This design was run with modified .lib files in place of the original ASAP7 PDK's. Gate delays, capacitances and power were changed (see the excerpt below), so these are not the results of the original ASAP7. The PDK's .lef, .gds and wire RC files are unchanged.

==> src/rtl/vend_sequencer_if.sv <==
// Vending sequencer bus: coin/keypad front end plus dispenser and hopper handshakes.
// Pure wiring, no latency; the dispenser and hopper hold off progress through their acks.
// Optional VEND_STOCK_EN adds the sold_out status bits.
interface vend_sequencer_if #(
  parameter int CREDIT_W = 8
);
  logic [2:0]          coin;
  logic                coin_reject;
  logic                vend_req;
  logic                choice;
  logic                cancel;
  logic                disp_req;
  logic                disp_sel;
  logic                disp_ack;
  logic                hop_req;
  logic [2:0]          ret;
  logic                hop_ack;
  logic [CREDIT_W-1:0] credit;
  logic                busy;
  logic                vend_done;
  logic                fault;
`ifdef VEND_STOCK_EN
  logic [1:0]          sold_out;
`endif

  // Sequencer side
  modport slave (
    input  coin, vend_req, choice, cancel, disp_ack, hop_ack,
    output coin_reject, disp_req, disp_sel, hop_req, ret, credit, busy, vend_done, fault
`ifdef VEND_STOCK_EN
    , sold_out
`endif
  );

  // Front end / mechanics side
  modport master (
    output coin, vend_req, choice, cancel, disp_ack, hop_ack,
    input  coin_reject, disp_req, disp_sel, hop_req, ret, credit, busy, vend_done, fault
`ifdef VEND_STOCK_EN
    , sold_out
`endif
  );
endinterface

==> src/rtl/vend_sequencer.sv <==
// Vending transaction controller: coin credit, price check, dispense, coin-by-coin change.
// All outputs registered: one cycle from input strobe/ack to output change.
// Dispenser and hopper stall the FSM via req/ack; coins arriving while busy are rejected.
// Optional feature macro: VEND_STOCK_EN (per-product 4-bit stock counters, sold_out port).
module vend_sequencer #(
  parameter int COIN0_VAL    = 5,
  parameter int COIN1_VAL    = 10,
  parameter int COIN2_VAL    = 25,
  parameter int PRICE0       = 15,
  parameter int PRICE1       = 20,
  parameter int CREDIT_W     = 8,
  parameter int MAX_CREDIT   = 100,
  parameter int DISP_TIMEOUT = 64
) (
  input logic             clk,
  input logic             rst,
  vend_sequencer_if.slave bus
);

  typedef logic [CREDIT_W-1:0] credit_t;
  typedef logic [CREDIT_W:0]   wide_t;
  localparam int CNT_W = $clog2(DISP_TIMEOUT + 1);
  typedef logic [CNT_W-1:0]    cnt_t;

  localparam credit_t CV0      = credit_t'(COIN0_VAL);
  localparam credit_t CV1      = credit_t'(COIN1_VAL);
  localparam credit_t CV2      = credit_t'(COIN2_VAL);
  localparam credit_t PR0      = credit_t'(PRICE0);
  localparam credit_t PR1      = credit_t'(PRICE1);
  localparam wide_t   MAX_W    = wide_t'(MAX_CREDIT);
  localparam cnt_t    TMO_LAST = cnt_t'(DISP_TIMEOUT - 1);

  typedef enum logic [2:0] {
    IDLE, DISP_WAIT, CHG_ISSUE, CHG_WAIT, CHG_GAP
  } state_t;

  state_t     state_q, state_d;
  credit_t    credit_q, credit_d;
  cnt_t       cnt_q, cnt_d;
  logic       disp_req_q, disp_req_d;
  logic       disp_sel_q, disp_sel_d;
  logic       hop_req_q, hop_req_d;
  logic [2:0] ret_q, ret_d;
  logic       busy_q, busy_d;
  logic       vend_done_q, vend_done_d;
  logic       coin_reject_q, coin_reject_d;
  logic       fault_q, fault_d;
  // Set when the current change run belongs to a completed sale (vend_done owed at the end)
  logic       sale_q, sale_d;
`ifdef VEND_STOCK_EN
  logic [3:0] stock0_q, stock0_d;
  logic [3:0] stock1_q, stock1_d;
`endif

  credit_t coin_val;
  logic    coin_onehot;
  wide_t   coin_sum;
  credit_t price_sel;
  credit_t price_disp;
  credit_t ret_val;
  logic    vend_ok;

  // Decode the coin strobe, the selected price and the value of the coin being paid out
  always_comb begin
    coin_val    = '0;
    coin_onehot = 1'b1;
    case (bus.coin)
      3'b001:  coin_val = CV0;
      3'b010:  coin_val = CV1;
      3'b100:  coin_val = CV2;
      default: coin_onehot = 1'b0;
    endcase
    coin_sum   = {1'b0, credit_q} + {1'b0, coin_val};
    price_sel  = bus.choice ? PR1 : PR0;
    price_disp = disp_sel_q ? PR1 : PR0;
    ret_val    = '0;
    case (ret_q)
      3'b001:  ret_val = CV0;
      3'b010:  ret_val = CV1;
      3'b100:  ret_val = CV2;
      default: ret_val = '0;
    endcase
`ifdef VEND_STOCK_EN
    vend_ok = (credit_q >= price_sel) && (bus.choice ? (stock1_q != 4'd0) : (stock0_q != 4'd0));
`else
    vend_ok = (credit_q >= price_sel);
`endif
  end

  // Next-state and next-output logic for the transaction FSM
  always_comb begin
    state_d       = state_q;
    credit_d      = credit_q;
    cnt_d         = cnt_q;
    disp_req_d    = disp_req_q;
    disp_sel_d    = disp_sel_q;
    hop_req_d     = hop_req_q;
    ret_d         = ret_q;
    fault_d       = fault_q;
    sale_d        = sale_q;
    vend_done_d   = 1'b0;
    // Any coin is bounced unless the IDLE coin path below takes it
    coin_reject_d = (bus.coin != 3'b000);
`ifdef VEND_STOCK_EN
    stock0_d      = stock0_q;
    stock1_d      = stock1_q;
`endif
    case (state_q)
      IDLE: begin
        if (bus.cancel && (credit_q != '0)) begin
          sale_d  = 1'b0;
          state_d = CHG_ISSUE;
        end else if (bus.vend_req && vend_ok) begin
          credit_d   = credit_q - price_sel;
          disp_sel_d = bus.choice;
          disp_req_d = 1'b1;
          cnt_d      = '0;
          sale_d     = 1'b1;
          state_d    = DISP_WAIT;
        end else if (bus.coin != 3'b000) begin
          if (coin_onehot && (coin_sum <= MAX_W)) begin
            credit_d      = coin_sum[CREDIT_W-1:0];
            coin_reject_d = 1'b0;
          end
        end
      end
      DISP_WAIT: begin
        if (bus.disp_ack) begin
          disp_req_d = 1'b0;
`ifdef VEND_STOCK_EN
          if (!disp_sel_q && (stock0_q != 4'd0)) stock0_d = stock0_q - 4'd1;
          if (disp_sel_q && (stock1_q != 4'd0))  stock1_d = stock1_q - 4'd1;
`endif
          if (credit_q != '0) begin
            state_d = CHG_ISSUE;
          end else begin
            vend_done_d = 1'b1;
            state_d     = IDLE;
          end
        end else if (cnt_q == TMO_LAST) begin
          // Dispenser never answered: give the price back and refund everything
          disp_req_d = 1'b0;
          fault_d    = 1'b1;
          credit_d   = credit_q + price_disp;
          sale_d     = 1'b0;
          state_d    = CHG_ISSUE;
        end else begin
          cnt_d = cnt_q + cnt_t'(1);
        end
      end
      CHG_ISSUE: begin
        // Coin values are assumed ordered COIN2 > COIN1 > COIN0 (largest first)
        if (credit_q >= CV2) begin
          ret_d     = 3'b100;
          hop_req_d = 1'b1;
          state_d   = CHG_WAIT;
        end else if (credit_q >= CV1) begin
          ret_d     = 3'b010;
          hop_req_d = 1'b1;
          state_d   = CHG_WAIT;
        end else if (credit_q >= CV0) begin
          ret_d     = 3'b001;
          hop_req_d = 1'b1;
          state_d   = CHG_WAIT;
        end else begin
          // Remainder smaller than any coin is forfeited
          credit_d    = '0;
          vend_done_d = sale_q;
          state_d     = IDLE;
        end
      end
      CHG_WAIT: begin
        if (bus.hop_ack) begin
          credit_d  = credit_q - ret_val;
          hop_req_d = 1'b0;
          ret_d     = 3'b000;
          state_d   = CHG_GAP;
        end
      end
      CHG_GAP: begin
        if (credit_q != '0) begin
          state_d = CHG_ISSUE;
        end else begin
          vend_done_d = sale_q;
          state_d     = IDLE;
        end
      end
      default: state_d = IDLE;
    endcase
    busy_d = (state_d != IDLE);
  end

  // State and registered outputs; reset abandons any transaction in flight
  always_ff @(posedge clk or negedge rst) begin
    if (!rst) begin
      state_q       <= IDLE;
      credit_q      <= '0;
      cnt_q         <= '0;
      disp_req_q    <= 1'b0;
      disp_sel_q    <= 1'b0;
      hop_req_q     <= 1'b0;
      ret_q         <= 3'b000;
      busy_q        <= 1'b0;
      vend_done_q   <= 1'b0;
      coin_reject_q <= 1'b0;
      fault_q       <= 1'b0;
      sale_q        <= 1'b0;
`ifdef VEND_STOCK_EN
      stock0_q      <= 4'd15;
      stock1_q      <= 4'd15;
`endif
    end else begin
      state_q       <= state_d;
      credit_q      <= credit_d;
      cnt_q         <= cnt_d;
      disp_req_q    <= disp_req_d;
      disp_sel_q    <= disp_sel_d;
      hop_req_q     <= hop_req_d;
      ret_q         <= ret_d;
      busy_q        <= busy_d;
      vend_done_q   <= vend_done_d;
      coin_reject_q <= coin_reject_d;
      fault_q       <= fault_d;
      sale_q        <= sale_d;
`ifdef VEND_STOCK_EN
      stock0_q      <= stock0_d;
      stock1_q      <= stock1_d;
`endif
    end
  end

  assign bus.coin_reject = coin_reject_q;
  assign bus.disp_req    = disp_req_q;
  assign bus.disp_sel    = disp_sel_q;
  assign bus.hop_req     = hop_req_q;
  assign bus.ret         = ret_q;
  assign bus.credit      = credit_q;
  assign bus.busy        = busy_q;
  assign bus.vend_done   = vend_done_q;
  assign bus.fault       = fault_q;
`ifdef VEND_STOCK_EN
  assign bus.sold_out    = {(stock1_q == 4'd0), (stock0_q == 4'd0)};
`endif

endmodule

==> src/flat_wrapper.sv <==
// flat-port wrapper written by rule: the top's interface ports become plain ports
module vend_sequencer_flat 
#(
  parameter int COIN0_VAL    = 5,
  parameter int COIN1_VAL    = 10,
  parameter int COIN2_VAL    = 25,
  parameter int PRICE0       = 15,
  parameter int PRICE1       = 20,
  parameter int CREDIT_W     = 8,
  parameter int MAX_CREDIT   = 100,
  parameter int DISP_TIMEOUT = 64
)
  (clk, rst, bus_coin, bus_vend_req, bus_choice, bus_cancel, bus_disp_ack, bus_hop_ack, bus_coin_reject, bus_disp_req, bus_disp_sel, bus_hop_req, bus_ret, bus_credit, bus_busy, bus_vend_done, bus_fault);
  vend_sequencer_if #(.CREDIT_W(CREDIT_W)) bus_i ();
  input logic clk;
  input logic rst;
  input wire logic [$bits(bus_i.coin)-1:0] bus_coin;
  input wire logic [$bits(bus_i.vend_req)-1:0] bus_vend_req;
  input wire logic [$bits(bus_i.choice)-1:0] bus_choice;
  input wire logic [$bits(bus_i.cancel)-1:0] bus_cancel;
  input wire logic [$bits(bus_i.disp_ack)-1:0] bus_disp_ack;
  input wire logic [$bits(bus_i.hop_ack)-1:0] bus_hop_ack;
  output wire logic [$bits(bus_i.coin_reject)-1:0] bus_coin_reject;
  output wire logic [$bits(bus_i.disp_req)-1:0] bus_disp_req;
  output wire logic [$bits(bus_i.disp_sel)-1:0] bus_disp_sel;
  output wire logic [$bits(bus_i.hop_req)-1:0] bus_hop_req;
  output wire logic [$bits(bus_i.ret)-1:0] bus_ret;
  output wire logic [$bits(bus_i.credit)-1:0] bus_credit;
  output wire logic [$bits(bus_i.busy)-1:0] bus_busy;
  output wire logic [$bits(bus_i.vend_done)-1:0] bus_vend_done;
  output wire logic [$bits(bus_i.fault)-1:0] bus_fault;
  assign bus_i.coin = bus_coin;
  assign bus_i.vend_req = bus_vend_req;
  assign bus_i.choice = bus_choice;
  assign bus_i.cancel = bus_cancel;
  assign bus_i.disp_ack = bus_disp_ack;
  assign bus_i.hop_ack = bus_hop_ack;
  assign bus_coin_reject = bus_i.coin_reject;
  assign bus_disp_req = bus_i.disp_req;
  assign bus_disp_sel = bus_i.disp_sel;
  assign bus_hop_req = bus_i.hop_req;
  assign bus_ret = bus_i.ret;
  assign bus_credit = bus_i.credit;
  assign bus_busy = bus_i.busy;
  assign bus_vend_done = bus_i.vend_done;
  assign bus_fault = bus_i.fault;
  vend_sequencer #(.COIN0_VAL(COIN0_VAL), .COIN1_VAL(COIN1_VAL), .COIN2_VAL(COIN2_VAL), .PRICE0(PRICE0), .PRICE1(PRICE1), .CREDIT_W(CREDIT_W), .MAX_CREDIT(MAX_CREDIT), .DISP_TIMEOUT(DISP_TIMEOUT)) u_core (.clk(clk), .rst(rst), .bus(bus_i));
endmodule
==> config.mk <==
export PLATFORM = asap7
export DESIGN_NAME = vend_sequencer_flat
export DESIGN_NICKNAME = d
export VERILOG_FILES = /design/src/rtl/vend_sequencer_if.sv /design/src/rtl/vend_sequencer.sv /design/src/flat_wrapper.sv
export SDC_FILE = /design/constraint.sdc
export NUM_CORES = 1
export LEC_CHECK = 0
export BUFFER_PORTS_ARGS = -buffer_cell BUFx2_ASAP7_75t_R
export CAP_MARGIN = 20
export CORE_MARGIN = 0.5
export CORE_UTILIZATION = 30
export CORNER = WC
export DETAILED_ROUTE_END_ITERATION = 8
export HOLD_SLACK_MARGIN = 10.0
export SLEW_MARGIN = 20
export SYNTH_ARGS = -nofsm -noshare
export SYNTH_HDL_FRONTEND = slang
export SYNTH_SLANG_ARGS = --single-unit
export WC_NLDM_LIB_FILES = /design/modified/asap7sc7p5t_AO_RVT_SS_nldm_211120.lib /design/modified/asap7sc7p5t_INVBUF_RVT_SS_nldm_220122.lib /design/modified/asap7sc7p5t_OA_RVT_SS_nldm_211120.lib /design/modified/asap7sc7p5t_SIMPLE_RVT_SS_nldm_211120.lib /design/modified/asap7sc7p5t_SEQ_RVT_SS_nldm_220123.lib
==> constraint.sdc <==
# times in ps, capacitances in fF
create_clock -name clk -period 610 [get_ports clk]
set_clock_uncertainty 20 [all_clocks]
set_input_delay 30.5 -clock clk [delete_from_list [all_inputs] [get_ports clk]]
set_output_delay 30.5 -clock clk [all_outputs]
set_load 0.5 [all_outputs]
==> asap7_excerpts/config.mk <==
# From asap7/config.mk (excerpt)
# The design's config.mk overrides what is set with ?=.
export DONT_USE_CELLS          = *x1p*_ASAP7* *xp*_ASAP7*
export DONT_USE_CELLS          += SDF* ICG*
export IO_PLACER_H             ?= M4
export IO_PLACER_V             ?= M5
export MIN_ROUTING_LAYER       ?= M2
export MIN_CLK_ROUTING_LAYER   ?= M4
export MAX_ROUTING_LAYER       ?= M7
==> asap7_excerpts/tech.lef <==
# From asap7/lef/asap7_tech_1x_201209.lef (excerpt)
LAYER M1
  TYPE ROUTING ;
  DIRECTION VERTICAL ;
  PITCH 0.036 ;
  WIDTH 0.018 ;
END M1
LAYER M2
  TYPE ROUTING ;
  DIRECTION HORIZONTAL ;
  WIDTH 0.018 ;
  PITCH 0.045 0.036 ;
END M2
LAYER M3
  TYPE ROUTING ;
  DIRECTION VERTICAL ;
  PITCH 0.036 ;
  WIDTH 0.018 ;
END M3
LAYER M4
  TYPE ROUTING ;
  DIRECTION HORIZONTAL ;
  PITCH 0.048 ;
  WIDTH 0.024 ;
END M4
LAYER M5
  TYPE ROUTING ;
  DIRECTION VERTICAL ;
  PITCH 0.048 ;
  WIDTH 0.024 ;
END M5
LAYER M6
  TYPE ROUTING ;
  DIRECTION HORIZONTAL ;
  PITCH 0.064 ;
  WIDTH 0.032 ;
END M6
LAYER M7
  TYPE ROUTING ;
  DIRECTION VERTICAL ;
  PITCH 0.064 ;
  WIDTH 0.032 ;
  TYPE ROUTING ;
  DIRECTION VERTICAL ;
END M7
# From asap7/lef/asap7sc7p5t_28_R_1x_220121a.lef (excerpt)
SITE asap7sc7p5t
  CLASS CORE ;
  SIZE 0.054 BY 0.270 ;
END asap7sc7p5t
==> asap7_excerpts/setRC.tcl <==
# From asap7/setRC.tcl (excerpt)
# kohm/um and fF/um, for estimates until the routed wires are extracted.
set_layer_rc -layer M2 -resistance 4.62311E-02 -capacitance 1.84542E-01
set_layer_rc -layer M3 -resistance 3.63251E-02 -capacitance 1.53955E-01
set_layer_rc -layer M4 -resistance 2.03083E-02 -capacitance 1.89434E-01
set_layer_rc -layer M5 -resistance 1.93005E-02 -capacitance 1.71593E-01
set_layer_rc -layer M6 -resistance 1.18619E-02 -capacitance 1.76146E-01
set_layer_rc -layer M7 -resistance 1.25311E-02 -capacitance 1.47030E-01
set_wire_rc -signal -resistance 3.23151E-02 -capacitance 1.73323E-01
set_wire_rc -clock -resistance 5.13971E-02 -capacitance 1.44549E-01
==> asap7_excerpts/modified/cells.lib <==
/* modified .lib: these are not the original PDK's values */
/* An excerpt, not the whole library; the values are the modified ones that the flow read. It holds,
   for a selection of cell families, the type with the most instances after synthesis of run 1. Some
   cells of the worst setup path after synthesis of run 1 are included. Delay tables are given for
   some arcs of that path, cut to the rows and columns near its slews and loads. Of an arc's
   conditions, only those that set its delay on the path are kept. The other tables are samples, cut
   to their first index points. All files have the units and conditions of the first. Other cells,
   attributes and tables are omitted. */
/* /design/modified/asap7sc7p5t_AO_RVT_SS_nldm_211120.lib (modified) */
library (asap7sc7p5t_AO_RVT_SS_nldm_211120) {
  delay_model : table_lookup;
  capacitive_load_unit (1,ff);
  leakage_power_unit : "1pW";
  time_unit : "1ps";
  voltage_unit : "1V";
  nom_voltage : 0.63;
  lu_table_template (delay_template_7x7_x1) {
    variable_1 : input_net_transition;
    variable_2 : total_output_net_capacitance;
  }
  power_lut_template (power_template_7x7_x1) {
    variable_1 : input_transition_time;
    variable_2 : total_output_net_capacitance;
  }
  cell (AO21x1_ASAP7_75t_R) {
    area : 0.08748;
    leakage_power () {
      value : 1037.12;
    }
    pin (Y) {
      direction : output;
      function : "(A1 * A2) + (B)";
      internal_power () {
        related_pin : "B";
        when : "(!A1 * !A2)";
        rise_power (power_template_7x7_x1) {
          index_1 ("5, 10, 20");
          index_2 ("0.72, 1.44, 2.88");
          values ( \
            "0.0520175, 0.0537239, 0.055028", \
            "0.0505107, 0.0522831, 0.0537105", \
            "0.0477403, 0.0493086, 0.0510844" \
          );
        }
      }
    }
    pin (A1) {
      direction : input;
      capacitance : 0.637987;
      rise_capacitance : 0.637987;
      fall_capacitance : 0.628754;
    }
    pin (A2) {
      direction : input;
      capacitance : 0.655032;
      rise_capacitance : 0.654737;
      fall_capacitance : 0.655032;
    }
    pin (B) {
      direction : input;
      capacitance : 0.656135;
      rise_capacitance : 0.651423;
      fall_capacitance : 0.656135;
    }
  }
  cell (AO22x1_ASAP7_75t_R) {
    area : 0.13122;
    pin (Y) {
      direction : output;
      function : "(A1 * A2) + (B1 * B2)";
      timing () {
        related_pin : "A1";
        timing_sense : positive_unate;
        timing_type : combinational;
        when : "(A2 * !B1 * B2)";
        cell_rise (delay_template_7x7_x1) {
          index_1 ("40, 80");
          index_2 ("0.72, 1.44, 2.88");
          values ( \
            "29.3737, 33.605, 41.067", \
            "35.4617, 39.8002, 47.3575" \
          );
        }
      }
    }
    pin (A1) {
      direction : input;
      capacitance : 0.430795;
      rise_capacitance : 0.430795;
      fall_capacitance : 0.429061;
    }
    pin (A2) {
      direction : input;
      capacitance : 0.472042;
      rise_capacitance : 0.469097;
      fall_capacitance : 0.472042;
    }
    pin (B1) {
      direction : input;
      capacitance : 0.458564;
      rise_capacitance : 0.458564;
      fall_capacitance : 0.452632;
    }
    pin (B2) {
      direction : input;
      capacitance : 0.490272;
      rise_capacitance : 0.490272;
      fall_capacitance : 0.490046;
    }
  }
}
/* /design/modified/asap7sc7p5t_INVBUF_RVT_SS_nldm_220122.lib (modified) */
library (asap7sc7p5t_INVBUF_RVT_SS_nldm_211120) {
  lu_table_template (delay_template_7x7_x1) {
    variable_1 : input_net_transition;
    variable_2 : total_output_net_capacitance;
  }
  cell (BUFx2_ASAP7_75t_R) {
    area : 0.0729;
    leakage_power () {
      value : 848.655;
    }
    pin (Y) {
      direction : output;
      function : "A";
      timing () {
        related_pin : "A";
        timing_sense : positive_unate;
        timing_type : combinational;
        cell_rise (delay_template_7x7_x1) {
          index_1 ("40, 80");
          index_2 ("2.88, 5.76, 11.52");
          values ( \
            "44.0957, 54.2581, 73.7946", \
            "54.9533, 65.2489, 84.9232" \
          );
        }
      }
    }
    pin (A) {
      direction : input;
      capacitance : 0.5065;
      rise_capacitance : 0.5065;
      fall_capacitance : 0.506375;
    }
  }
  cell (INVx1_ASAP7_75t_R) {
    area : 0.04374;
    leakage_power () {
      value : 629.371;
    }
    pin (Y) {
      direction : output;
      function : "!A";
      timing () {
        related_pin : "A";
        timing_sense : negative_unate;
        timing_type : combinational;
        cell_rise (delay_template_7x7_x1) {
          index_1 ("5, 10, 20");
          index_2 ("0.72, 1.44");
          values ( \
            "7.45202, 10.9675", \
            "8.77913, 12.3188", \
            "11.4075, 15.0216" \
          );
        }
      }
    }
    pin (A) {
      direction : input;
      capacitance : 0.729245;
      rise_capacitance : 0.729245;
      fall_capacitance : 0.728421;
    }
  }
}
/* /design/modified/asap7sc7p5t_OA_RVT_SS_nldm_211120.lib (modified) */
library (asap7sc7p5t_OA_RVT_SS_nldm_211120) {
  lu_table_template (delay_template_7x7_x1) {
    variable_1 : input_net_transition;
    variable_2 : total_output_net_capacitance;
  }
  power_lut_template (power_template_7x7_x1) {
    variable_1 : input_transition_time;
    variable_2 : total_output_net_capacitance;
  }
  cell (OA21x2_ASAP7_75t_R) {
    area : 0.10206;
    leakage_power () {
      value : 1846.8;
    }
    pin (Y) {
      direction : output;
      function : "(A1 * B) + (A2 * B)";
      timing () {
        related_pin : "B";
        timing_sense : positive_unate;
        timing_type : combinational;
        when : "(A1 * !A2)";
        cell_rise (delay_template_7x7_x1) {
          index_1 ("5, 10, 20, 40, 80");
          index_2 ("1.44, 2.88");
          values ( \
            "18.1974, 21.569", \
            "18.9865, 22.3405", \
            "20.438, 23.7984", \
            "23.3087, 26.6672", \
            "28.0961, 31.5525" \
          );
        }
      }
      internal_power () {
        related_pin : "B";
        when : "(!A1 * A2)";
        rise_power (power_template_7x7_x1) {
          index_1 ("5, 10, 20");
          index_2 ("1.44, 2.88, 5.76");
          values ( \
            "0.125265, 0.130768, 0.135895", \
            "0.123512, 0.128821, 0.134037", \
            "0.120552, 0.12536, 0.130568" \
          );
        }
      }
    }
    pin (A1) {
      direction : input;
      capacitance : 0.523265;
      rise_capacitance : 0.518498;
      fall_capacitance : 0.523265;
    }
    pin (A2) {
      direction : input;
      capacitance : 0.553782;
      rise_capacitance : 0.553782;
      fall_capacitance : 0.552988;
    }
    pin (B) {
      direction : input;
      capacitance : 0.54224;
      rise_capacitance : 0.54224;
      fall_capacitance : 0.536058;
    }
  }
}
/* /design/modified/asap7sc7p5t_SIMPLE_RVT_SS_nldm_211120.lib (modified) */
library (asap7sc7p5t_SIMPLE_RVT_SS_nldm_211120) {
  lu_table_template (delay_template_7x7_x1) {
    variable_1 : input_net_transition;
    variable_2 : total_output_net_capacitance;
  }
  cell (AND3x1_ASAP7_75t_R) {
    area : 0.08748;
    leakage_power () {
      value : 1326.86;
    }
    pin (Y) {
      direction : output;
      function : "(A * B * C)";
    }
    pin (A) {
      direction : input;
      capacitance : 0.548668;
      rise_capacitance : 0.547046;
      fall_capacitance : 0.548668;
    }
    pin (B) {
      direction : input;
      capacitance : 0.511133;
      rise_capacitance : 0.511133;
      fall_capacitance : 0.501984;
    }
    pin (C) {
      direction : input;
      capacitance : 0.510343;
      rise_capacitance : 0.510343;
      fall_capacitance : 0.499426;
    }
  }
  cell (AND5x1_ASAP7_75t_R) {
    area : 0.11664;
    pin (Y) {
      direction : output;
      function : "(A * B * C * D * E)";
      timing () {
        related_pin : "A";
        timing_sense : positive_unate;
        timing_type : combinational;
        cell_rise (delay_template_7x7_x1) {
          index_1 ("40, 80");
          index_2 ("5.76, 11.52");
          values ( \
            "79.954, 112.459", \
            "88.6247, 121.137" \
          );
        }
      }
    }
    pin (A) {
      direction : input;
      capacitance : 0.481024;
      rise_capacitance : 0.479277;
      fall_capacitance : 0.481024;
    }
    pin (B) {
      direction : input;
      capacitance : 0.433086;
      rise_capacitance : 0.433086;
      fall_capacitance : 0.423627;
    }
    pin (C) {
      direction : input;
      capacitance : 0.431762;
      rise_capacitance : 0.431762;
      fall_capacitance : 0.420615;
    }
    pin (D) {
      direction : input;
      capacitance : 0.431474;
      rise_capacitance : 0.431474;
      fall_capacitance : 0.420947;
    }
    pin (E) {
      direction : input;
      capacitance : 0.469494;
      rise_capacitance : 0.469494;
      fall_capacitance : 0.456673;
    }
  }
  cell (MAJx2_ASAP7_75t_R) {
    area : 0.13122;
    leakage_power () {
      value : 1533.67;
    }
    pin (Y) {
      direction : output;
      function : "(A * B) + (A * C) + (B * C)";
      timing () {
        related_pin : "A";
        timing_sense : positive_unate;
        timing_type : combinational;
        cell_rise (delay_template_7x7_x1) {
          index_1 ("5, 10, 20");
          index_2 ("1.44, 2.88, 5.76");
          values ( \
            "23.7825, 28.1996, 35.8488", \
            "24.9265, 29.3314, 36.9899", \
            "27.3244, 31.7195, 39.3635" \
          );
        }
      }
    }
    pin (A) {
      direction : input;
      capacitance : 0.705968;
      rise_capacitance : 0.705604;
      fall_capacitance : 0.705968;
    }
    pin (B) {
      direction : input;
      capacitance : 1.32871;
      rise_capacitance : 1.31804;
      fall_capacitance : 1.32871;
    }
    pin (C) {
      direction : input;
      capacitance : 1.12093;
      rise_capacitance : 1.12093;
      fall_capacitance : 1.11876;
    }
  }
  cell (NAND2x1_ASAP7_75t_R) {
    area : 0.08748;
    leakage_power () {
      value : 540.547;
    }
    pin (Y) {
      direction : output;
      function : "(!A) + (!B)";
    }
    pin (A) {
      direction : input;
      capacitance : 1.31336;
      rise_capacitance : 1.31336;
      fall_capacitance : 1.26724;
    }
    pin (B) {
      direction : input;
      capacitance : 1.31271;
      rise_capacitance : 1.31258;
      fall_capacitance : 1.31271;
    }
  }
  cell (NAND3x1_ASAP7_75t_R) {
    area : 0.16038;
    pin (Y) {
      direction : output;
      function : "(!A) + (!B) + (!C)";
      timing () {
        related_pin : "C";
        timing_sense : negative_unate;
        timing_type : combinational;
        cell_rise (delay_template_7x7_x1) {
          index_1 ("20, 40, 80");
          index_2 ("2.88, 5.76");
          values ( \
            "30.9194, 45.4185", \
            "36.6897, 51.0379", \
            "48.3204, 62.8297" \
          );
        }
      }
    }
    pin (A) {
      direction : input;
      capacitance : 1.71153;
      rise_capacitance : 1.70996;
      fall_capacitance : 1.71153;
    }
    pin (B) {
      direction : input;
      capacitance : 1.66298;
      rise_capacitance : 1.66298;
      fall_capacitance : 1.60071;
    }
    pin (C) {
      direction : input;
      capacitance : 1.58938;
      rise_capacitance : 1.58938;
      fall_capacitance : 1.51491;
    }
  }
  cell (NOR2x1_ASAP7_75t_R) {
    area : 0.08748;
    leakage_power () {
      value : 797.993;
    }
    pin (Y) {
      direction : output;
      function : "(!A * !B)";
      timing () {
        related_pin : "A";
        timing_sense : negative_unate;
        timing_type : combinational;
        cell_rise (delay_template_7x7_x1) {
          index_1 ("5, 10");
          index_2 ("0.72, 1.44");
          values ( \
            "14.6419, 19.5245", \
            "16.3556, 21.2745" \
          );
        }
      }
    }
    pin (A) {
      direction : input;
      capacitance : 1.12825;
      rise_capacitance : 1.09571;
      fall_capacitance : 1.12825;
    }
    pin (B) {
      direction : input;
      capacitance : 1.14678;
      rise_capacitance : 1.14678;
      fall_capacitance : 1.14472;
    }
  }
  cell (OR3x1_ASAP7_75t_R) {
    area : 0.08748;
    leakage_power () {
      value : 709.027;
    }
    pin (Y) {
      direction : output;
      function : "(A) + (B) + (C)";
      timing () {
        related_pin : "A";
        timing_sense : positive_unate;
        timing_type : combinational;
        cell_rise (delay_template_7x7_x1) {
          index_1 ("5, 10, 20");
          index_2 ("0.72, 1.44");
          values ( \
            "20.7909, 26.0579", \
            "22.6757, 27.9687", \
            "26.4345, 31.6994" \
          );
        }
      }
    }
    pin (A) {
      direction : input;
      capacitance : 0.626064;
      rise_capacitance : 0.626064;
      fall_capacitance : 0.62522;
    }
    pin (B) {
      direction : input;
      capacitance : 0.582429;
      rise_capacitance : 0.574912;
      fall_capacitance : 0.582429;
    }
    pin (C) {
      direction : input;
      capacitance : 0.583023;
      rise_capacitance : 0.572839;
      fall_capacitance : 0.583023;
    }
  }
  cell (TIEHIx1_ASAP7_75t_R) {
    area : 0.04374;
    leakage_power () {
      value : 0.801249;
    }
    pin (H) {
      direction : output;
      function : "1";
    }
  }
  cell (XNOR2x2_ASAP7_75t_R) {
    area : 0.16038;
    leakage_power () {
      value : 2394.37;
    }
    pin (Y) {
      direction : output;
      function : "(A * B) + (!A * !B)";
      timing () {
        related_pin : "A";
        timing_sense : positive_unate;
        timing_type : combinational;
        when : "B";
        cell_rise (delay_template_7x7_x1) {
          index_1 ("5, 10");
          index_2 ("1.44, 2.88, 5.76");
          values ( \
            "18.691, 22.1405, 28.1005", \
            "19.4667, 22.9174, 28.878" \
          );
        }
      }
    }
    pin (A) {
      direction : input;
      capacitance : 0.983388;
      rise_capacitance : 0.982501;
      fall_capacitance : 0.983388;
    }
    pin (B) {
      direction : input;
      capacitance : 0.936082;
      rise_capacitance : 0.936082;
      fall_capacitance : 0.843276;
    }
  }
}
/* /design/modified/asap7sc7p5t_SEQ_RVT_SS_nldm_220123.lib (modified) */
library (asap7sc7p5t_SEQ_RVT_SS_nldm_220123) {
  lu_table_template (delay_template_7x7) {
    variable_1 : input_net_transition;
    variable_2 : total_output_net_capacitance;
  }
  power_lut_template (passive_power_template_7x1) {
    variable_1 : input_transition_time;
  }
  cell (DFFASRHQNx1_ASAP7_75t_R) {
    area : 0.37908;
    leakage_power () {
      value : 3443.78;
    }
    pin (QN) {
      direction : output;
      function : "IQN";
      timing () {
        related_pin : "CLK";
        timing_sense : non_unate;
        timing_type : rising_edge;
        cell_rise (delay_template_7x7) {
          index_1 ("5, 10, 20");
          index_2 ("2.88, 5.76");
          values ( \
            "61.1254, 75.1836", \
            "62.2926, 76.3503", \
            "64.6411, 78.699" \
          );
        }
      }
    }
    pin (CLK) {
      direction : input;
      capacitance : 0.642293;
      rise_capacitance : 0.642293;
      fall_capacitance : 0.641426;
      internal_power () {
        when : "(!D * !RESETN * !SETN * !QN)";
        rise_power (passive_power_template_7x1) {
          index_1 ("5, 10");
          values ( \
            "0.201655, 0.200161" \
          );
        }
      }
    }
    pin (D) {
      direction : input;
      capacitance : 0.78116;
      rise_capacitance : 0.78116;
      fall_capacitance : 0.772106;
    }
    pin (RESETN) {
      direction : input;
      capacitance : 1.04196;
      rise_capacitance : 1.04196;
      fall_capacitance : 1.03758;
    }
    pin (SETN) {
      direction : input;
      capacitance : 1.51909;
      rise_capacitance : 1.51909;
      fall_capacitance : 1.51833;
    }
    ff (IQN,IQNN) {
      clear : "!SETN";
      clocked_on : "CLK";
      next_state : "!D";
      preset : "!RESETN";
    }
  }
}
The following results are with the modified .lib, not the original.
Word-level counts from Yosys, hierarchy flattened
Index checks and enable logic that the tools add are counted.
- register bits after elaboration: 29
- latch bits: 0
- memory bits (writable): 0
- ROM bits: 0
- bits of input ports: 10
- output and inout port bits: 18
- logic and storage cells: 128
- memories kept: 0
- $add $sub $neg: 5
- $mul: 0
- div/mod/pow operators: 0
- magnitude comparators: 5
- equal/unequal tests: 25
- shifts and indexed selects: 0
- muxes and demuxes: 61
- bitwise operators: 2
- reductions and logical operators: 18
- operator list (kind ; count):
    $mux 8 ; 10
    $mux 3 ; 11
    $pmux 8 s4 ; 1
    $pmux 5 s3 ; 2
    $mux 7 ; 4
    $mux 1 ; 22
    $pmux 3 s5 ; 1
    $ne 2x2->1 const B ; 7
    $pmux 7 s2 ; 1
    $eq 3x2->1 const B ; 4
    $mux 5 ; 2
    $reduce_and 10->1 ; 1
    $add 8x5->9 ; 1
    $eq 3x1->1 const B ; 3
    $eq 3x3->1 const B ; 3
    $le 9x7->1 const B ; 1
    $ne 3x1->1 const B ; 3
    $reduce_and 3->1 ; 3
    $add 8x8->8 ; 1
    $ge 8x3->1 const B ; 1
    $ge 8x4->1 const B ; 1
    $ge 8x5->1 const B ; 1
    $ge 8x8->1 ; 1
    $reduce_and 4->1 ; 2
    other kinds (20) ; 29

Depth between registers and ports, before layout
Gate-level depths: netlist of run 1.
- depth in word-level cells: 10
- mapped depth: 13
- depth with buffers taken out: 12

Least setup slack after synthesis of run 1
OpenSTA, ideal clock, no wires.
- path type: flip-flop to flip-flop
- from: register u_core.credit_q[3], in the netlist u_core.bus.credit[3]
- to: register u_core.credit_q[5], in the netlist u_core.bus.credit[5]
- library setup time: 21.9 ps
- data arrival time: 473.3 ps
- data required time: 568.1 ps
- slack: 94.9 ps
- cell stages (with the launch flop): 11
- buffers on the path: 2
- period minus slack after synthesis: 515.1 ps
- cells stage by stage: DFFASRHQNx1 BUFx2 AND5x1 NAND2x1 NAND3x1 OA21x2 OA21x2 AND3x1 AND3x2 BUFx3 AO22x1
- longest elaborated chain between the ends: 6
- elaborated cells on any way between the ends: 28
- classes of those cells: 4 x add/sub; 5 x order compare; 6 x eq/ne; 8 x mux; 5 x reduce/logical
- ends and longest elaborated chain (what ; RTL line ; source):
    from (decl) ; vend_sequencer.sv:38 ; credit_t credit_q, credit_d;
    from (signal assigned) ; vend_sequencer.sv:214 ; credit_q <= credit_d;
    branches (longest 6 deep; another with $add 8x5->9) ; - ;
Several ways; the timed one is not identified. The select of a mux whose other input is x is not followed.
A chain may end at the register's enable or synchronous reset.

Worst setup path after layout of run 1
- from: register u_core.state_q[2]
- to: register u_core.credit_q[6], in the netlist u_core.bus.credit[6]
- longest elaborated chain between the ends: 3
- elaborated cells on any way between the ends: 16
- classes of those cells: 12 x eq/ne; 1 x mux; 3 x reduce/logical
- ends and longest elaborated chain (what ; RTL line ; source):
    from (decl) ; vend_sequencer.sv:37 ; state_t state_q, state_d;
    from (signal assigned) ; vend_sequencer.sv:213 ; state_q <= state_d;
    $eq 3x2->1, or another cell as far along ; vend_sequencer.sv:108 ; case (state_q)
    $ne 2x2->1 (no source line), or another cell as far along ; - ;
    $reduce_and 10->1 (no source line) ; - ;
Several ways; a longest one is shown, not always the timed one.

Use of the excerpt's cells after synthesis of run 1
- cells by type (cell type ; count ; area (um^2)):
    INVx1 ; 37 ; 1.618
    DFFASRHQNx1 ; 29 ; 10.993
    OA21x2 ; 27 ; 2.756
    AO21x1 ; 24 ; 2.100
    NAND2x1 ; 18 ; 1.575
    BUFx2 ; 18 ; 1.312
    AND3x1 ; 16 ; 1.400
    OR3x1 ; 15 ; 1.312
    XNOR2x2 ; 13 ; 2.085
    NOR2x1 ; 12 ; 1.050
    AO22x1 ; 5 ; 0.656
    MAJx2 ; 4 ; 0.525
    NAND3x1 ; 2 ; 0.321
    AND5x1 ; 2 ; 0.233
    TIEHIx1 ; 1 ; 0.044
    types not in the excerpt (23) ; 96 ; 11.474
    total ; 319 ; 39.453

Slew, load and delay along the worst setup path after synthesis of run 1
OpenSTA, ideal clock, no wires.
- path type: flip-flop to flip-flop
- launch clock arrival: 0.0 ps
- arc by arc (cell type ; arc ; transitions ; input slew (ps) ; fanout ; output load (fF) ; arc delay (ps)):
    DFFASRHQNx1 ; CLK to QN ; rise to rise ; 0.0 ; 3 ; 4.78 ; 69.2
    BUFx2 ; A to Y ; rise to rise ; 55.2 ; 9 ; 6.01 ; 59.3
    AND5x1 ; A to Y ; rise to rise ; 51.0 ; 4 ; 3.46 ; 69.3
    NAND2x1 ; A to Y ; rise to fall ; 54.3 ; 2 ; 2.01 ; 21.4
    NAND3x1 ; C to Y ; fall to rise ; 22.2 ; 5 ; 4.47 ; 39.5
    OA21x2 ; B to Y ; rise to rise ; 63.8 ; 2 ; 1.09 ; 25.3
    OA21x2 ; B to Y ; rise to rise ; 10.4 ; 2 ; 1.70 ; 19.7
    AND3x1 ; B to Y ; rise to rise ; 12.2 ; 2 ; 2.26 ; 40.6
    AND3x2 ; A to Y ; rise to rise ; 35.8 ; 4 ; 4.23 ; 51.8
    BUFx3 ; A to Y ; rise to rise ; 36.2 ; 10 ; 6.72 ; 47.4
    AO22x1 ; A1 to Y ; rise to rise ; 40.0 ; 1 ; 0.78 ; 29.7
- data arrival time: 473.3 ps
- data required time: 568.1 ps
- slack: 94.9 ps

The following results are with the modified .lib, not the original.
==> results of run 1 <==
## cells in the final DEF (no fill, tap or decap)
| cell | instances |
|---|---|
| AND2x2 | 13 |
| AND2x4 | 1 |
| AND3x1 | 16 |
| AND3x2 | 1 |
| AND4x1 | 4 |
| AND5x1 | 2 |
| AO21x1 | 24 |
| AO221x1 | 3 |
| AO22x1 | 5 |
| AO32x1 | 8 |
| AO33x2 | 1 |
| AOI21x1 | 5 |
| AOI22x1 | 1 |
| BUFx2 | 50 |
| BUFx3 | 1 |
| BUFx4 | 5 |
| DFFASRHQNx1 | 29 |
| FAx1 | 3 |
| INVx1 | 37 |
| INVx2 | 1 |
| MAJx2 | 4 |
| NAND2x1 | 18 |
| NAND3x1 | 2 |
| NOR2x1 | 12 |
| OA211x2 | 3 |
| OA21x2 | 27 |
| OA221x2 | 1 |
| OA222x2 | 1 |
| OA22x2 | 4 |
| OA31x2 | 2 |
| OAI21x1 | 20 |
| OR2x2 | 9 |
| OR3x1 | 15 |
| OR4x1 | 5 |
| OR4x2 | 1 |
| OR5x1 | 3 |
| TIEHIx1 | 29 |
| XNOR2x2 | 13 |
| XOR2x2 | 3 |
## final cells by class
class,count,area share
clock inverter,1,0.00128
multi-input combinational,230,0.548
clock buffer,6,0.0131
timing repair buffer,50,0.0798
tie,29,0.0278
inverter,37,0.0355
sequential,29,0.241
tap,84,0.0537
## worst min-delay path: cells and delay by family
kind / cells / cell delay (ps)
buffers and inverters: 3 / 115
## worst min path at each step
| stage | startpoint | end | slack, ps | cells past startpoint |
|---|---|---|---|---|
| finish | rst | u_core.cnt_q[6]$_DFFE_PN0P_ | 10 | 3 |
| global route | rst | u_core.cnt_q[6]$_DFFE_PN0P_ | 11 | 3 |
| CTS | rst | u_core.cnt_q[6]$_DFFE_PN0P_ | 11 | 3 |
| detailed placement | u_core.bus.fault$_DFFE_PN0P_ | u_core.bus.fault$_DFFE_PN0P_ | 31 | 1 |
| global placement | u_core.bus.hop_req$_DFFE_PN0P_ | u_core.bus.hop_req$_DFFE_PN0P_ | 31 | 1 |
| floorplan | rst | u_core.bus.busy$_DFF_PN0_ | -7 | 0 |
## timing repair
item,4_1_cts,5_1_grt
hold endpoints to repair,26,0
gates resized for setup,0,0
hold buffers,13,0
## power by group through the flow
stage	Combinational [mW]	Clock, mW	Sequential (mW)
global placement	0.277	0	0.0919
global route	0.294	0.0341	0.0926
floorplan	0.256	0	0.0778
CTS	0.279	0.0325	0.0909
finish	0.280	0.0317	0.0912
detailed placement	0.277	0	0.0918
## registers in the layout, indices dropped and copies added, names as in the netlist
name,cells
u_core.bus.disp_req,1
u_core.cnt_q,7
u_core.bus.vend_done,1
u_core.bus.disp_sel,1
u_core.bus.hop_req,1
u_core.bus.ret,3
u_core.bus.busy,1
u_core.bus.coin_reject,1
u_core.bus.credit,8
u_core.sale_q,1
u_core.state_q,3
u_core.bus.fault,1
## Yosys cell counts
library cell | instances | area, um2
OR2x2 | 9 | 0.787
AO22x1 | 5 | 0.656
AND2x2 | 13 | 1.14
OR4x1 | 5 | 0.510
XNOR2x2 | 13 | 2.08
XOR2x2 | 3 | 0.481
BUFx3 | 2 | 0.175
AO21x1 | 24 | 2.10
OAI21x1 | 20 | 2.33
MAJx2 | 4 | 0.525
AND5x1 | 2 | 0.233
AND3x2 | 1 | 0.102
DFFASRHQNx1 | 29 | 11.0
AO32x1 | 8 | 0.933
OA22x2 | 4 | 0.583
INVx1 | 37 | 1.62
OA21x2 | 27 | 2.76
AOI21x1 | 5 | 0.583
AO221x1 | 3 | 0.437
NAND2x1 | 18 | 1.57
OR4x2 | 1 | 0.117
AND2x4 | 1 | 0.146
NAND3x1 | 2 | 0.321
OA211x2 | 3 | 0.350
AO33x2 | 1 | 0.146
TIEHIx1 | 1 | 0.0437
AND3x1 | 16 | 1.40
OR3x1 | 15 | 1.31
OR5x1 | 3 | 0.350
OA222x2 | 1 | 0.175
FAx1 | 3 | 0.612
AND4x1 | 4 | 0.408
OA31x2 | 2 | 0.437
OA221x2 | 1 | 0.233
NOR2x1 | 12 | 1.05
BUFx6f | 2 | 0.292
BUFx2 | 18 | 1.31
AOI22x1 | 1 | 0.146
## per-stage QoR
| stage | cells | cell area [um2] | worst slack, ps | hold WS [ps] | power, mW |
|---|---|---|---|---|---|
| after global placement | 446 | 44.0 | 93.1 | 31.2 | 0.369 |
| after CTS | 466 | 45.7 | 88.4 | 10.6 | 0.403 |
| final | 466 | 45.7 | 85.4 | 10.0 | 0.403 |
| after detailed placement | 446 | 44.0 | 88.4 | 30.9 | 0.369 |
| after floorplan | 347 | 40.7 | 94.9 | -7.30 | 0.333 |
| after global routing | 466 | 45.7 | 73.5 | 11.0 | 0.421 |
## cells by family after synthesis
family	after synthesis
compound gates	105
xor+xnor	16
fa+ha+maj	7
buf+inv	59
flops	29
other cells	1
simple gates	102
## layer usage
metal,vias up,wire length [um],global-route usage
M7,-,0,0
M6,0,0,0
M5,0,12,0.0113
M4,18,76,0.0152
M3,202,393,0.134
M2,1717,369,0.174
M1,1209,-,-
==> results.sh, run 1 <==
export IMPL_area_delta_synth_final_pct=15.7
export IMPL_post_cts_repair_setup_buffers=0
export IMPL_htree_levels=2
export IMPL_route_detailed_drc=0
export IMPL_crit_start="u_core.state_q[2]$_DFF_PN0_"
export IMPL_clock_latency_ps=84
export IMPL_critPathBufInv=2
export IMPL_synth_compound_area_frac=0.301
export IMPL_die_width_um=12.5
export IMPL_r2r_start="u_core.state_q[2]$_DFF_PN0_"
export IMPL_setup_violations=0
export IMPL_track_usage=0.0688
export IMPL_internal_power_mw=0.190
export IMPL_grt_pass1_wl_um=1370
export IMPL_vias=3146
export IMPL_p_per_area_nw_per_um2=8820
export IMPL_drt_antenna_violating_nets=0
export IMPL_antenna_cells=0
export IMPL_vdd_drop_max_uv=1840
export IMPL_drv_slew=0
export IMPL_die_h_um=12.5
export IMPL_ys_seq_area_frac=0.279
export IMPL_path_class="reg -> reg"
export IMPL_worstPathMaxFanout=9
export IMPL_cp_top_family="compound AO/OA/AOI/OAI gates"
export IMPL_final_util=0.353
export IMPL_worstSetupPathDepth=11
export IMPL_r2r_end="u_core.bus.credit[6]$_DFFE_PN0P_"
export IMPL_routed_wl_um=851
export IMPL_initial_utilization=0.305
export IMPL_path_cells="INVx1, OR3x1, AO32x1, MAJx2, FAx1, INVx1, MAJx2, AND3x1, AO21x1, AO32x1, AO22x1"
export IMPL_overflow=0
export IMPL_critPathCaptureType="register"
export IMPL_wl_per_cell_um=1.83
export IMPL_reg2reg_slack_ps=85
export IMPL_syn_mean_instance_area_um2=0.124
export IMPL_p_leak_nw=301
export IMPL_port_buffers=27
export IMPL_arrival_ps=589
export IMPL_crit_required_ps=674
export IMPL_hp_class="in -> async"
export IMPL_slowest_delay_ps=84
export IMPL_combPwrFrac=0.695
export IMPL_seqPwrFrac=0.226
export IMPL_switching_share=0.528
export IMPL_cts_tree="done"
export IMPL_fill_cells=664
export IMPL_rows=42
export IMPL_period_share=0.860
export IMPL_grt_setup_unrepaired="no"
export IMPL_regArea_um2=11.0
export IMPL_synthDistinctLibCells=38
export IMPL_cts_root_buf="BUFx4"
export IMPL_cp_start_kind="register"
export IMPL_slowest_stage="DFFASRHQNx1"
export IMPL_finalCriticalPeriod_ps=525
export IMPL_grt_pass1_vias=2772
export IMPL_drt_first_pass_iters=4
export IMPL_netlist_area_um2=39.5
export IMPL_cts_buffers=5
export IMPL_max_freq_mhz=1910
export IMPL_hold_viol=0
export IMPL_vias_per_cell=6.75
export IMPL_clkSinkCount=29
export IMPL_drv_cap=0
export IMPL_pin_count=28
export IMPL_clkTransAtPathRegs_ps=36
export IMPL_rr_worst_depth=11
export IMPL_grt_max_degree=17
export IMPL_outcome="completed"
export IMPL_drive_gt1_frac=0.369
export IMPL_tightest_slew_ps=165
export IMPL_yosysWarnings=1
export IMPL_layout_nets=395
export IMPL_clkPwrFrac=0.079
export IMPL_synth_cells=319
export IMPL_multiInputGateArea_um2=25.0
export IMPL_die_area_um2=155
export IMPL_gp_congestion=0.547
export IMPL_power_switching_mw=0.213
export IMPL_relSlewSlack=0.486
export IMPL_synth_simple_gate_area_frac=0.239
export IMPL_synth_xor_area_frac=0.0650
export IMPL_dpl_hpwl_um=655
export IMPL_tns_ps=0
export IMPL_fp_coreArea_um2=129
export IMPL_critPathCapture="u_core.bus.credit[6]$_DFFE_PN0P_"
export IMPL_cts_path_max_buffers=2
export IMPL_synth_fa_ha_area_frac=0.0288
export IMPL_ys_ff_latch=29
export IMPL_drt_iter0_markers=91
export IMPL_synth_comb_area_leader="compound AO/OA/AOI/OAI gates"
Note: power is estimated with default switching activity, not from simulation.
==> inputs of run 2 (changes only) <==
CTS_CLUSTER_SIZE = 14   (was default)
PLACE_DENSITY_LB_ADDON = 0.3   (was default)
The following results are with the modified .lib, not the original.
==> results.sh, run 2 (synthesized netlist as in run 1, its figures left out) <==
export IMPL_largest_register_ffs=8
export IMPL_clkTransAtPathRegs_ps=40
export IMPL_cts_root_buf="BUFx4"
export IMPL_pin_count=28
export IMPL_fp_coreArea_um2=129
export IMPL_grt_pass1_wl_um=1430
export IMPL_cp_start_kind="register"
export IMPL_power_switching_mw=0.215
export IMPL_worstPathMaxFanout=9
export IMPL_antenna_cells=0
export IMPL_clkSinkCount=29
export IMPL_drv_cap=0
export IMPL_seqPwrFrac=0.228
export IMPL_hold_viol=0
export IMPL_drt_antenna_violating_nets=0
export IMPL_combPwrFrac=0.687
export IMPL_cts_resized=0
export IMPL_grt_max_degree=16
export IMPL_switching_share=0.531
export IMPL_die_area_um2=155
export IMPL_slowest_delay_ps=85
export IMPL_wl_m4_um=69
export IMPL_critPathBufInv=1
export IMPL_setup_violations=0
export IMPL_wl_per_cell_um=1.91
export IMPL_arrival_ps=588
export IMPL_cts_tree="done"
export IMPL_overflow=0
export IMPL_clock_latency_ps=87
export IMPL_final_common_cell="BUFx2"
export IMPL_gp_congestion=0.547
export IMPL_p_leak_nw=302
export IMPL_path_class="reg -> reg"
export IMPL_initial_utilization=0.305
export IMPL_track_usage=0.0727
export IMPL_period_share=0.861
export IMPL_clkPwrFrac=0.084
export IMPL_drive_gt1_frac=0.367
export IMPL_tns_ps=0
export IMPL_tightest_slew_ps=155
export IMPL_drv_slew=0
export IMPL_dr_wl_m3_um=419
export IMPL_slowest_stage="DFFASRHQNx1"
export IMPL_grt_pass1_vias=2832
export IMPL_die_width_um=12.5
export IMPL_relSlewSlack=0.516
export IMPL_vias_per_cell=6.71
export IMPL_vias=3122
export IMPL_max_freq_mhz=1900
export IMPL_critPathCaptureType="register"
export IMPL_cp_top_family="simple AND/OR/NAND/NOR gates"
export IMPL_mostFrequentLayoutCells="48 x BUFx2, 37 x INVx1, 29 x DFFASRHQNx1, 29 x TIEHIx1, 27 x OA21x2"
export IMPL_dpl_hpwl_um=670
export IMPL_final_util=0.353
export IMPL_area_delta_synth_final_pct=15.6
export IMPL_power_mw=0.405
export IMPL_outcome="completed"
export IMPL_htree_levels=2
export IMPL_cp_common_cell="OR2x2"
export IMPL_rows=42
export IMPL_dpl_instance_area_um2=43.9
export IMPL_stdcell_area_um2=45.6
export IMPL_cts_path_max_buffers=2
export IMPL_worst_slack_ps=84.7
export IMPL_vdd_drop_max_uv=1870
export IMPL_drt_first_pass_iters=4
export IMPL_layout_nets=393
export IMPL_die_h_um=12.5
export IMPL_drt_iter0_markers=64
export IMPL_p_per_area_nw_per_um2=8890
export IMPL_finalCriticalPeriod_ps=525
export IMPL_grt_setup_unrepaired="no"
export IMPL_internal_power_mw=0.190
export IMPL_cts_buffers=5
export IMPL_m2_length_um=384
export IMPL_route_detailed_drc=0
export IMPL_routed_wl_um=886
export IMPL_hp_class="in -> reg"
export IMPL_path_cells="OR4x1, OR2x2, OR3x1, NAND2x1, OR2x2, AND2x4, INVx1, OR4x2"
export IMPL_place_ws_ps=85.1
export IMPL_port_buffers=27
export IMPL_crit_required_ps=673
run 2: cell type report:
type / count / area, um2
fill: 670 / 83.6
inverter: 37 / 1.62
clock inverter: 2 / 0.146
sequential: 29 / 11.0
tie: 29 / 1.27
multi-input combinational: 230 / 25.0
clock buffer: 6 / 0.598
timing repair buffer: 48 / 3.50
tap: 84 / 2.45
run 2: through the flow:
stage,hold WS [ps],cells
floorplan,-7.30,347
global placement,30.8,444
detailed placement,31.8,444
CTS,17.4,465
global route,18.6,465
finish,18.2,465
run 2: worst min-delay path, delay by kind of cell:
family / cells / cell delay (ps)
AO/OA/AOI/OAI: 3 / 63
buffers and inverters: 1 / 31
AND/OR/NAND/NOR: 1 / 18
run 2: power groups by stage:
stage	logic [mW]	registers, mW	clock network, mW
after floorplan	0.256	0.0778	0
after global placement	0.276	0.0931	0
after detailed placement	0.276	0.0931	0
after CTS	0.278	0.0922	0.0349
after global routing	0.293	0.0946	0.0366
final	0.278	0.0925	0.0342
run 2: final timing paths:
check / slack [ps] / to / cells past startpoint / start
max: 85 / u_core.bus.busy$_DFF_PN0_ / 8 / u_core.cnt_q[0]$_DFFE_PN0P_
min: 18 / u_core.bus.credit[7]$_DFFE_PN0P_ / 5 / bus_vend_req
max reg2reg: 85 / u_core.bus.busy$_DFF_PN0_ / 8 / u_core.cnt_q[0]$_DFFE_PN0P_
min reg2reg: 31 / u_core.bus.hop_req$_DFFE_PN0P_ / 1 / u_core.bus.hop_req$_DFFE_PN0P_
max in group asynchronous: 512 / u_core.state_q[0]$_DFF_PN0_ / 3 / rst
min in group asynchronous: 19 / u_core.cnt_q[3]$_DFFE_PN0P_ / 3 / rst
run 2: repair_timing:
action	in CTS	in global routing
setup buffers	0	0
hold endpoints to repair	27	0
hold buffers	13	0
run 2: routing by layer:
layer,GRT usage,vias to the layer above,part of all wire
M5,0.0119,0,0.014
M1,-,1206,-
M7,0,-,0
M3,0.140,184,0.47
M6,0,0,0
M2,0.188,1714,0.43
M4,0.0144,18,0.078
==> inputs of run 3 (changes only) <==
CORE_ASPECT_RATIO = 0.8   (was default)
clock period = 635 ps   (was 610 ps; I/O delays follow)
The following results are with the modified .lib, not the original.
==> results.sh, run 3 (synthesized netlist as in run 1, its figures left out) <==
export IMPL_outcome="completed"
export IMPL_grt_setup_unrepaired="no"
export IMPL_clkSinkCount=29
export IMPL_rr_worst_depth=12
export IMPL_drt_iter0_markers=69
export IMPL_drv_slew=0
export IMPL_wl_m4_um=73
export IMPL_p_per_area_nw_per_um2=8570
export IMPL_clkTransAtPathRegs_ps=40
export IMPL_cts_resized=0
export IMPL_dpl_hpwl_um=662
export IMPL_track_usage=0.0677
export IMPL_cts_buffers=5
export IMPL_critPathCaptureType="register"
export IMPL_tightest_slew_ps=186
export IMPL_wl_per_cell_um=1.87
export IMPL_dr_wl_m3_um=379
export IMPL_drt_first_pass_iters=3
export IMPL_regArea_um2=11.0
export IMPL_fill_cells=679
export IMPL_worstPathMaxFanout=8
export IMPL_final_common_cell="BUFx2"
export IMPL_drive_gt1_frac=0.371
export IMPL_drv_cap=0
export IMPL_period_share=0.824
export IMPL_largest_register_ffs=8
export IMPL_p_leak_nw=304
export IMPL_r2r_start="u_core.state_q[0]$_DFF_PN0_"
export IMPL_vdd_drop_max_uv=1650
export IMPL_stdcell_area_um2=45.5
export IMPL_clock_latency_ps=87
export IMPL_final_util=0.357
export IMPL_highest_layer="M5"
export IMPL_htree_levels=2
export IMPL_die_width_um=13.8
export IMPL_die_area_um2=156
export IMPL_finalCriticalPeriod_ps=523
export IMPL_relSlewSlack=0.418
export IMPL_route_detailed_drc=0
export IMPL_place_ws_ps=115
export IMPL_tns_ps=0
export IMPL_crit_required_ps=683
export IMPL_dpl_instance_area_um2=43.5
export IMPL_vias_per_cell=6.89
export IMPL_cts_root_buf="BUFx4"
export IMPL_drt_antenna_violating_nets=0
export IMPL_cp_start_kind="register"
export IMPL_mostFrequentLayoutCells="50 x BUFx2, 37 x INVx1, 29 x DFFASRHQNx1, 29 x TIEHIx1, 27 x OA21x2"
export IMPL_arrival_ps=571
export IMPL_grt_pass1_wl_um=1360
export IMPL_multiInputGateArea_um2=25.0
export IMPL_setup_violations=0
export IMPL_grt_pass1_vias=2787
export IMPL_hold_viol=0
export IMPL_pin_count=28
export IMPL_r2r_end="u_core.bus.credit[6]$_DFFE_PN0P_"
export IMPL_gp_congestion=0.553
export IMPL_max_freq_mhz=1910
export IMPL_fp_coreArea_um2=127
export IMPL_port_buffers=27
export IMPL_grt_max_degree=19
export IMPL_post_cts_repair_setup_buffers=0
export IMPL_m2_length_um=388
export IMPL_routed_wl_um=853
export IMPL_area_delta_synth_final_pct=15.2
export IMPL_cts_tree="done"
export IMPL_holdCritStartpoint="bus_vend_req"
export IMPL_worst_slack_ps=112
export IMPL_overflow=0
export IMPL_layout_nets=395
export IMPL_min_to="u_core.bus.credit[7]$_DFFE_PN0P_"
export IMPL_power_mw=0.390
export IMPL_antenna_cells=0
export IMPL_initial_utilization=0.310
export IMPL_reg2reg_slack_ps=112
export IMPL_rows=37
export IMPL_cts_path_max_buffers=2
export IMPL_path_class="reg -> reg"
export IMPL_die_h_um=11.3
export IMPL_hp_class="in -> reg"
export IMPL_vias=3150
export IMPL_holdPathStages=5
==> run 3: worst max-delay path by stage <==
stage	startpoint	endpoint	slack [ps]	depth (start not counted)
floorplan	u_core.bus.credit[3]$_DFFE_PN0P_	u_core.bus.credit[5]$_DFFE_PN0P_	120	10
detailed placement	u_core.cnt_q[0]$_DFFE_PN0P_	u_core.bus.busy$_DFF_PN0_	115	8
CTS	u_core.cnt_q[0]$_DFFE_PN0P_	u_core.bus.busy$_DFF_PN0_	114	8
global route	u_core.state_q[0]$_DFF_PN0_	u_core.bus.credit[6]$_DFFE_PN0P_	97	12
global placement	u_core.cnt_q[0]$_DFFE_PN0P_	u_core.bus.busy$_DFF_PN0_	119	8
finish	u_core.state_q[0]$_DFF_PN0_	u_core.bus.credit[6]$_DFFE_PN0P_	112	12
==> run 3: area by class of cell <==
type | instances | area share
Multi-Input combinational cell | 230 | 0.550
Sequential cell | 29 | 0.242
Timing Repair Buffer | 50 | 0.0802
Tap cell | 74 | 0.0475
Inverter | 37 | 0.0356
Tie cell | 29 | 0.0279
Clock buffer | 5 | 0.0112
Clock inverter | 3 | 0.00545
==> run 3: repair_timing <==
action	in CTS	in global routing
hold buffers	16	0
endpoints found under the setup margin	0	0
endpoints found under the hold margin	31	0
==> run 3: report_power, final <==
| group | switching (mW) | leakage, nW | internal, mW |
|---|---|---|---|
| Clock | 0.0213 | 7.17 | 0.0120 |
| Combinational | 0.156 | 239 | 0.112 |
| Sequential | 0.0287 | 57.4 | 0.0597 |
| Total | 0.206 | 304 | 0.183 |
==> run 3: critical path: stages (launching register included) <==
cell and delay (ps):
DFFASRHQNx1 94, INVx1 52, AND4x1 56, AND3x1 39, OA21x2 23, MAJx2 28, FAx1 26, INVx1 22
MAJx2 33, AND3x1 33, AO21x1 23, AO32x1 27, AO22x1 26
==> run 3: metal layers <==
layer  track usage  vias up
M4          0.0167       16
M7               0        -
M1               -     1210
M6               0        0
M3           0.123      160
M2           0.180     1764
M5         0.00962        0
==> run 3: metrics by stage <==
| step | std cells | hold slack (ps) |
|---|---|---|
| 2_1_floorplan | 347 | -6.05 |
| 3_3_place_gp | 433 | 30.2 |
| 3_5_place_dp | 433 | 30.3 |
| 4_1_cts | 457 | 18.7 |
| 5_1_grt | 457 | 20.9 |
| 6_report | 457 | 18.7 |
